File: src/rtl/uart_pkg.sv
// Shared UART definitions used by both the TX and RX paths: FSM state
// encodings, line-level constants, parity-type constants and a parity helper.
package uart_pkg;

    // Widest payload any UART block in this slice supports
    localparam int MAX_DATA_W = 9;

    // Serial line levels
    localparam logic LINE_IDLE  = 1'b1;
    localparam logic LINE_START = 1'b0;

    // Parity type selector values
    localparam logic PAR_EVEN = 1'b0;
    localparam logic PAR_ODD  = 1'b1;

    // Frame sequencer states; ST_STOP2 is only reachable in two-stop-bit builds
    typedef enum logic [2:0] {
        ST_IDLE   = 3'd0,
        ST_START  = 3'd1,
        ST_DATA   = 3'd2,
        ST_PARITY = 3'd3,
        ST_STOP   = 3'd4,
        ST_STOP2  = 3'd5
    } uart_state_e;

    // Parity bit for a payload zero-extended to MAX_DATA_W bits.
    // Zero extension leaves the XOR reduction unchanged, so one function
    // serves every legal payload width.
    function automatic logic calcParity(input logic [MAX_DATA_W-1:0] data,
                                        input logic                  parTyp);
        logic evenBit;
        evenBit = ^data;
        return (parTyp == PAR_ODD) ? ~evenBit : evenBit;
    endfunction

endpackage

File: src/rtl/uart_tx_serializer.sv
// Payload shift register and bit counter for the UART transmitter.
// The controller loads a word, then shifts it out LSB first; ser_data is
// always the bit that will be placed on the line next. The counter tracks
// which data bit is currently on the line and is cleared by the controller
// when the frame leaves the data phase.
module uart_tx_serializer
    import uart_pkg::*;
#(
    parameter int DATA_W = 8
) (
    input  logic              clk,
    input  logic              rst,
    input  logic              load,
    input  logic [DATA_W-1:0] load_data,
    input  logic              shift,
    input  logic              count,
    input  logic              clear,
    output logic              ser_data,
    output logic              ser_done
);

    localparam int CNT_W = $clog2(DATA_W);
    localparam logic [CNT_W-1:0] LAST_BIT = CNT_W'(DATA_W - 1);

    logic [DATA_W-1:0] r_shiftReg;
    logic [CNT_W-1:0]  r_bitCnt;

    // Shift register: parallel load on accept, logical right shift per data bit
    always_ff @(posedge clk) begin
        if (rst) begin
            r_shiftReg <= '0;
        end else if (load) begin
            r_shiftReg <= load_data;
        end else if (shift) begin
            r_shiftReg <= {1'b0, r_shiftReg[DATA_W-1:1]};
        end
    end

    // Bit counter: index of the data bit on the line, never wraps inside a frame
    always_ff @(posedge clk) begin
        if (rst) begin
            r_bitCnt <= '0;
        end else if (load || clear) begin
            r_bitCnt <= '0;
        end else if (count) begin
            r_bitCnt <= r_bitCnt + 1'b1;
        end
    end

    assign ser_data = r_shiftReg[0];
    assign ser_done = (r_bitCnt == LAST_BIT);

endmodule

File: src/rtl/uart_tx_ctrl.sv
// UART transmit frame sequencer. Accepts a parallel word when idle, latches
// its parity and parity enable, and sends start / data (LSB first) /
// optional parity / stop, one bit per CLK. All outputs are registered.
// Build option: define UART_TX_STOP2_EN to append a second stop bit; the
// frame_done pulse then moves to the second stop cycle.
module uart_tx_ctrl
    import uart_pkg::*;
#(
    parameter int DATA_W = 8
) (
    input  logic              CLK,
    input  logic              RST,
    input  logic              DATA_VALID,
    input  logic [DATA_W-1:0] P_DATA,
    input  logic              PAR_EN,
    input  logic              PAR_TYP,
    output logic              TX_OUT,
    output logic              busy,
    output logic              frame_done
);

`ifdef UART_TX_STOP2_EN
    localparam logic DONE_IN_STOP = 1'b0;
`else
    localparam logic DONE_IN_STOP = 1'b1;
`endif

    uart_state_e r_state;
    uart_state_e w_nextState;

    logic r_txOut;
    logic r_busy;
    logic r_frameDone;
    logic r_parity;
    logic r_parEn;

    logic w_txNext;
    logic w_busyNext;
    logic w_doneNext;
    logic w_accept;
    logic w_load;
    logic w_shift;
    logic w_count;
    logic w_clear;
    logic w_serData;
    logic w_serDone;

    assign w_accept = (r_state == ST_IDLE) && DATA_VALID && !r_busy;

    uart_tx_serializer #(
        .DATA_W (DATA_W)
    ) u_serializer (
        .clk       (CLK),
        .rst       (RST),
        .load      (w_load),
        .load_data (P_DATA),
        .shift     (w_shift),
        .count     (w_count),
        .clear     (w_clear),
        .ser_data  (w_serData),
        .ser_done  (w_serDone)
    );

    // State and registered outputs; reset aborts any frame and idles the line
    always_ff @(posedge CLK) begin
        if (RST) begin
            r_state     <= ST_IDLE;
            r_txOut     <= LINE_IDLE;
            r_busy      <= 1'b0;
            r_frameDone <= 1'b0;
        end else begin
            r_state     <= w_nextState;
            r_txOut     <= w_txNext;
            r_busy      <= w_busyNext;
            r_frameDone <= w_doneNext;
        end
    end

    // Frame options captured at accept so later input changes cannot alter the frame
    always_ff @(posedge CLK) begin
        if (RST) begin
            r_parity <= 1'b0;
            r_parEn  <= 1'b0;
        end else if (w_load) begin
            r_parity <= calcParity(MAX_DATA_W'(P_DATA), PAR_TYP);
            r_parEn  <= PAR_EN;
        end
    end

    // Next state plus the line level, busy and done values for the next cycle
    always_comb begin
        w_nextState = r_state;
        w_txNext    = LINE_IDLE;
        w_busyNext  = 1'b1;
        w_doneNext  = 1'b0;
        w_load      = 1'b0;
        w_shift     = 1'b0;
        w_count     = 1'b0;
        w_clear     = 1'b0;

        case (r_state)
            ST_IDLE: begin
                w_busyNext = 1'b0;
                if (w_accept) begin
                    w_nextState = ST_START;
                    w_txNext    = LINE_START;
                    w_busyNext  = 1'b1;
                    w_load      = 1'b1;
                end
            end

            ST_START: begin
                w_nextState = ST_DATA;
                w_txNext    = w_serData;
                w_shift     = 1'b1;
            end

            ST_DATA: begin
                if (w_serDone) begin
                    w_clear = 1'b1;
                    if (r_parEn) begin
                        w_nextState = ST_PARITY;
                        w_txNext    = r_parity;
                    end else begin
                        w_nextState = ST_STOP;
                        w_txNext    = LINE_IDLE;
                        w_doneNext  = DONE_IN_STOP;
                    end
                end else begin
                    w_txNext = w_serData;
                    w_shift  = 1'b1;
                    w_count  = 1'b1;
                end
            end

            ST_PARITY: begin
                w_nextState = ST_STOP;
                w_txNext    = LINE_IDLE;
                w_doneNext  = DONE_IN_STOP;
            end

            ST_STOP: begin
`ifdef UART_TX_STOP2_EN
                w_nextState = ST_STOP2;
                w_txNext    = LINE_IDLE;
                w_doneNext  = 1'b1;
`else
                w_nextState = ST_IDLE;
                w_busyNext  = 1'b0;
`endif
            end

            default: begin
                w_nextState = ST_IDLE;
                w_busyNext  = 1'b0;
            end
        endcase
    end

    assign TX_OUT     = r_txOut;
    assign busy       = r_busy;
    assign frame_done = r_frameDone;

endmodule

File: config.mk
export PLATFORM = ihp-sg13g2
export DESIGN_NAME = uart_tx_ctrl
export DESIGN_NICKNAME = d
export VERILOG_FILES = /design/src/rtl/uart_pkg.sv /design/src/rtl/uart_tx_serializer.sv /design/src/rtl/uart_tx_ctrl.sv
export SDC_FILE = /design/constraint.sdc
export NUM_CORES = 1
export LEC_CHECK = 0
export BUFFER_PORTS_ARGS = -buffer_cell sg13g2_buf_2
export CAP_MARGIN = 10
export CORE_ASPECT_RATIO = 1.1
export CORE_MARGIN = 20
export CORE_UTILIZATION = 40
export DETAILED_ROUTE_END_ITERATION = 16
export SYNTH_ARGS = -nofsm -noshare
export SYNTH_HDL_FRONTEND = slang
export SYNTH_HIERARCHICAL = 1
export SYNTH_SLANG_ARGS = --single-unit
File: constraint.sdc
create_clock -name CLK -period 1.5 [get_ports CLK]
set_input_delay 0 -clock CLK [delete_from_list [all_inputs] [get_ports CLK]]
set_output_delay 0 -clock CLK [all_outputs]
set_load 0.02 [all_outputs]
==> results.md, run 1 <==
* Status: finished, final reports clean
* Post-synthesis sequential element count at 19
* Core area at 4510 µm²
* Worst-Margin Slew at 0.225 ns
* Max Slew Vio Count at 0
* Worst-Skew Late Latency at 0.19 ns
* Initial antenna violation count at 0
* Min setup slack post-route at 0.161 ns
* Number of vias in the routed layout at 775
* Die Height at 113 µm
* Multi-input gate area at 856 µm²
* Finished Core Util at 0.492
* Worst vdd ir at 1.93 mV
* Area grow syn2layout at 13.5%
* Port Buffers at 15
* Register area share after synthesis at 0.476
* Post-Place Setup Slack at 0.210 ns
* Distinct cells, synth at 25
* Routability Congestion at 0.521
* Die width at 107 µm
* Register Area at 931 µm²
* Min Tclk post-route at 1.34 ns
* Max Cap Violations at 0
* Post-route DRC violation count at 0
* Yosys warning count at 4
* CP max FO at 7
* Critical Path RT at 1.58 ns
* CP max stage delay at 0.37 ns
* # fillers at 293
* Critical Path Source Type: flop
* WL/cell at 20.7 µm
* CTS tree: done
* Die Area at 12100 µm²
* CTS clk-pin slew, worst paths at 0.06 ns
* Clock Sink Count at 19
* Slew HR at 0.910
* H-tree levels at 2
* Achievable frequency at 0.747 GHz
* GRT Overall Usage at 0.0402
* Slowest-stage cell, CP: dlygate4sd3_1
* Pre-antenna DRT Iters at 4
* Commonest cells after routing, fill and taps aside: buf_2, dfrbpq_1, tiehi, nor2_1
* ANT nets after route at 0
* Mapped Area at 1960 µm²
* Post-Synthesis Cells at 111
* Leakage at 147 nW
* Final nets at 166
* WL Metal2 at 1.77 mm
* Post-Route Skew at 0.00238 ns
* Setup Fix Bufs, Post-CTS at 0
* RSZ-0062 raised after global routing: false
* Root buf cell: buf_2
* Antenna fix cells at 0
* Period utilisation layout at 0.893
* Vias in the first global route at 827
* Initial DRC count at 36
* Cell mode on critical path: inv_2
* Hold Crit Class: input pin to flop
* Initial Util at 0.434
* Tap Cells at 0
* Detailed Place HPWL at 2.47 mm
* TNS Setup at 0 ns
* Pwr Density at 492 nW/µm²
* GRT Residual Overflow at 0
* Critical path type: flop to flop
* DR WL Metal4 at 23 µm
* Clock buffer depth at 2
* # rows at 18
* WHS at 0.0257 ns
* Io pins at 16
* Largest net degree at the start of global routing at 9
* DR vias/cell at 5.10
* Share of post-route cells with drive strength above 1 at 0.158
* Metal3 wire len at 1.35 mm
* Max-fanout violation count at 0
* Worst Setup End Kind: flop
* Commonest non-fill, non-tap cell in the layout: buf_2
* First-pass GRT wire length at 4.99 mm
* Pwr Total at 0.00109 W
* CP cell instances: buf_1, inv_2, nand3_1, inv_2, nand2_1, a21oi_1, dlygate4sd3_1
* CTS Buf Count at 5
* Final Hold Vio Count at 0
* WL final at 3.14 mm
* Number of setup violations in the final report at 0
* Syn Area/Cell at 17.6 µm²
* WP data arrival at 1.42 ns
## registers in the layout, indices dropped and copies added (netlist names)
| signal | cells |
|---|---|
| u_serializer/r_shiftReg | 8 |
| r_parity | 1 |
| frame_done | 1 |
| u_serializer/r_bitCnt | 3 |
| r_state | 3 |
| TX_OUT | 1 |
| r_parEn | 1 |
| busy | 1 |
## cell type report
class                      instances  area share
clock buffer                       5      0.0204
clock inverter                     1     0.00245
inverter                           5      0.0139
multi-input combinational         80       0.386
sequential                        19       0.419
tie                               19      0.0621
timing repair buffer              23      0.0957
## through the flow
step                      area [µm²]  instances
after floorplan                 2080        128
after global placement          2140        144
after detailed placement        2140        144
after CTS                       2220        152
after global routing            2220        152
final                           2220        152
## synth_stat cells
cell type | n | area [µm²]
dfrbpq_1 | 19 | 931
nand3_1 | 5 | 45.4
a22oi_1 | 1 | 10.8
nand2_1 | 6 | 43.5
nand4_1 | 1 | 10.9
nand3b_1 | 1 | 12.7
nor2_1 | 10 | 72.6
mux2_1 | 8 | 145
nor4_1 | 5 | 54.4
o21ai_1 | 9 | 81.6
nor2b_1 | 2 | 18.1
and3_1 | 3 | 38.1
nor2_2 | 1 | 10.9
tiehi | 2 | 14.5
buf_8 | 3 | 70.8
inv_2 | 2 | 14.5
inv_1 | 3 | 16.3
xor2_1 | 3 | 43.5
nor2b_2 | 1 | 12.7
nor3_1 | 5 | 45.4
nand2b_1 | 9 | 81.6
buf_16 | 1 | 45.4
a21oi_1 | 3 | 27.2
buf_1 | 1 | 7.26
xnor2_1 | 7 | 102
## worst max-delay path: cells and delay by family, from the launching register on
family | cells | cell delay (ns)
flip-flops | 1 | 0.24
AND/OR/NAND/NOR | 2 | 0.27
AO/OA/AOI/OAI | 1 | 0.06
buffers and inverters | 4 | 0.66
## final timing paths
path              slack, ns                startpoint  depth (start not counted)                    endpoint
setup / recovery       0.16                r_state[1]                          7                     r_parEn
setup reg to reg       0.16                r_state[1]                          7                     r_parEn
hold / removal         0.03                 P_DATA[7]                          3  u_serializer/r_shiftReg[7]
hold reg to reg        0.35  u_serializer/r_bitCnt[2]                          2    u_serializer/r_bitCnt[2]
## power by group
| group | switching [W] | internal (W) | total (W) |
|---|---|---|---|
| Clock | 0.000107 | 0.0000683 | 0.000176 |
| Combinational | 0.0000811 | 0.0000814 | 0.000162 |
| Sequential | 0.0000194 | 0.000735 | 0.000754 |
| Total | 0.000208 | 0.000884 | 0.00109 |
## routing by layer
metal	vias up	track usage	part of all wire
Metal2	320	0.101	0.56
Metal3	4	0.0642	0.43
Metal5	-	0	0
Metal1	451	-	-
Metal4	0	0	0.0073
## what timing repair did
item,in CTS,in global routing
gates resized for setup,0,0
hold buffers,2,0
hold endpoints to repair,1,0
## kinds of logic after synthesis
| family | after synthesis | share of synthesized area |
|---|---|---|
| buf+inv | 10 | 0.0789 |
| compound gates | 13 | 0.0612 |
| other cells | 2 | 0.00742 |
| mux | 8 | 0.0742 |
| simple gates | 49 | 0.228 |
| flops | 19 | 0.476 |
| xor+xnor | 10 | 0.0742 |
No activity file was read; power rests on OpenSTA's default activity.
==> run 2: changes to the inputs <==
- CTS_BUF_LIST: default -> sg13g2_buf_4 sg13g2_buf_8
- CTS_CLUSTER_DIAMETER: default -> 60
- clock period: 1.5 -> 1.55 ns (I/O delays scaled with it)
==> run 2 against run 1 <==
Net effect:
- flip-flop and latch count is the same
- clock-buffer cell count is the same
- utilization grew 0.60 points
- via count shrank 0.77%
- clock skew grew 0.00078 ns
- sequential share of layout area shrank 0.51 points
- first-iteration DRC count grew 28%
- fmax shrank 0.16%
- critical path depth is the same
- critical endpoint unchanged
- largest cell class unchanged
==> results.md, run 2 (synthesis gave the netlist of run 1 again) <==
* Status: finished, final reports clean (unchanged)
* Worst Setup End Kind: flop (unchanged)
* H-tree levels at 2 (unchanged)
* Hold Crit Class: input pin to flop (unchanged)
* Die Area at 12100 µm² (unchanged)
* Tap Cells at 0 (unchanged)
* Clock buffer depth at 2 (unchanged)
* CTS Buf Count at 5 (unchanged)
* Routability Congestion at 0.521 (unchanged)
* GRT Residual Overflow at 0 (unchanged)
* Number of vias in the routed layout at 769 (was 775)
* Worst-Skew Late Latency at 0.19 ns (about the same)
* Final nets at 166 (unchanged)
* WP data arrival at 1.41 ns (was 1.42 ns)
* Leakage at 146 nW (was 147 nW)
* DR vias/cell at 5.06 (was 5.10)
* Pwr Density at 499 nW/µm² (was 492 nW/µm²)
* Max-fanout violation count at 0 (unchanged)
* CTS clk-pin slew, worst paths at 0.04 ns (was 0.06 ns)
* Initial DRC count at 46 (was 36)
* Post-Route Skew at 0.00317 ns (was 0.00238 ns)
* Reg2reg path depth at 7 (unchanged)
* Design area at 2250 µm² (was 2220 µm²)
* Flop2flop setup slack at 0.21 ns (was 0.16 ns)
* Hold_sp: P_DATA[7] (unchanged)
* Min Tclk post-route at 1.34 ns (about the same)
* Regs by FF count: u_serializer/r_shiftReg: 8 flops, r_state: 3 flops, u_serializer/r_bitCnt: 3 flops (unchanged)
* Root buf cell: buf_4 (was buf_2)
* Achievable frequency at 0.745 GHz (was 0.747 GHz)
* Critical Path Source Type: flop (unchanged)
* Biggest register: u_serializer/r_shiftReg (unchanged)
* Die width at 107 µm (unchanged)
* WL final at 3.15 mm (was 3.14 mm)
* Number of setup violations in the final report at 0 (unchanged)
* Slew HR at 0.909 (was 0.910)
* RSZ-0062 raised after global routing: false (unchanged)
* Final Hold Vio Count at 0 (unchanged)
* Max Slew Vio Count at 0 (unchanged)
* Critical Path RT at 1.62 ns (was 1.58 ns)
* Period utilisation layout at 0.866 (was 0.893)
* Largest net degree at the start of global routing at 9 (unchanged)
* Hold endpoint: u_serializer/r_shiftReg[7] (unchanged)
* Initial Util at 0.434 (unchanged)
* Die Height at 113 µm (unchanged)
* First-pass GRT wire length at 5.00 mm (was 4.99 mm)
* Critical path type: flop to flop (unchanged)
* Clock Sink Count at 19 (unchanged)
* CTS tree: done (unchanged)
* Area grow syn2layout at 14.8% (was 13.5%)
* Pwr Total at 0.00112 W (was 0.00109 W)
* Vias in the first global route at 826 (was 827)
* Initial antenna violation count at 0 (unchanged)
* Worst r2r src: r_state[1] (unchanged)
* Port Buffers at 15 (unchanged)
* GRT Overall Usage at 0.0404 (was 0.0402)
* Worst vdd ir at 3.15 mV (was 1.93 mV)
* Hold path cells at 3 (unchanged)
* Io pins at 16 (unchanged)
* Max reg flops at 8 (unchanged)
* Area post-placement at 2140 µm² (unchanged)
* # rows at 18 (unchanged)
* Commonest cells after routing, fill and taps aside: dfrbpq_1, tiehi, buf_2, nor2_1 (was buf_2, dfrbpq_1, tiehi, nor2_1)
* CP max FO at 7 (unchanged)
* Pre-antenna DRT Iters at 4 (unchanged)
* Core area at 4510 µm² (unchanged)
* Worst-Margin Slew at 0.229 ns (was 0.225 ns)
* WL/cell at 20.7 µm (about the same)
* Setup Fix Bufs, Post-CTS at 0 (unchanged)
* ANT nets after route at 0 (unchanged)
* TNS Setup at 0 ns (unchanged)
* Antenna fix cells at 0 (unchanged)
* Share of post-route cells with drive strength above 1 at 0.158 (unchanged)
* Reg-to-Reg End: r_parEn (unchanged)
* Post-route DRC violation count at 0 (unchanged)
* Detailed Place HPWL at 2.47 mm (unchanged)
* Max Cap Violations at 0 (unchanged)
==> run 2: changes by cell type in the layout (fill, tap and decap cells not counted) <==
cell   before  now
buf_2      20   15
buf_4       0    5
==> run 2: power breakdown <==
part | internal [W] | switching [W] | total, W
Clock | 0.000120 | 0.000110 | 0.000231
Combinational | 0.0000788 | 0.0000785 | 0.000157
Sequential | 0.000714 | 0.0000183 | 0.000732
==> run 2: area by class of cell <==
| type | count | area (µm²) |
|---|---|---|
| clock buffer | 5 | 72.6 |
| multi-input combinational | 80 | 856 |
| inverter | 5 | 30.8 |
| timing repair buffer | 23 | 212 |
| fill | 293 | 2260 |
| tie | 19 | 138 |
| clock inverter | 1 | 5.44 |
| sequential | 19 | 931 |
==> run 2: layer usage <==
metal | up-vias | global-route usage | wire length, µm | share of wire
Metal1 | 453 | - | - | -
Metal2 | 310 | 0.104 | 1800 | 0.57
Metal3 | 6 | 0.0623 | 1320 | 0.42
Metal4 | 0 | 0 | 32 | 0.010
Metal5 | - | 0 | 0 | 0
==> run 2: worst max-delay path: stages, from the launching register on <==
cell           delay, ns
dfrbpq_1            0.23
buf_1               0.12
inv_2               0.04
nand3_1             0.20
inv_2               0.13
nand2_1             0.08
a21oi_1             0.06
dlygate4sd3_1       0.37
==> run 2: worst max path at each step <==
| stage | startpoint | endpoint | slack (ns) | depth (start not counted) |
|---|---|---|---|---|
| final | r_state[1] | r_parEn | 0.21 | 7 |
| after CTS | r_state[1] | r_parEn | 0.21 | 7 |
| after detailed placement | u_serializer/r_bitCnt[1] | u_serializer/r_shiftReg[6] | 0.26 | 8 |
| after global placement | u_serializer/r_bitCnt[1] | u_serializer/r_shiftReg[4] | 0.30 | 8 |
| after global routing | r_state[1] | r_parEn | 0.08 | 7 |
| after floorplan | u_serializer/r_bitCnt[1] | u_serializer/r_shiftReg[0] | 0.39 | 8 |
==> run 2: stage by stage <==
stage	setup WS, ns	utilization	hold slack [ns]	cells
5_1_grt	0.0772	0.498	0.0363	152
3_3_place_gp	0.300	0.474	0.146	144
4_1_cts	0.214	0.498	0.0232	152
6_report	0.208	0.498	0.0342	152
3_5_place_dp	0.260	0.474	0.150	144
2_1_floorplan	0.390	-	0.0527	128
==> run 2: what timing repair did <==
item | in CTS | in global routing
hold endpoints to repair | 1 | 0
resized for setup | 0 | 0
hold buffers | 2 | 0
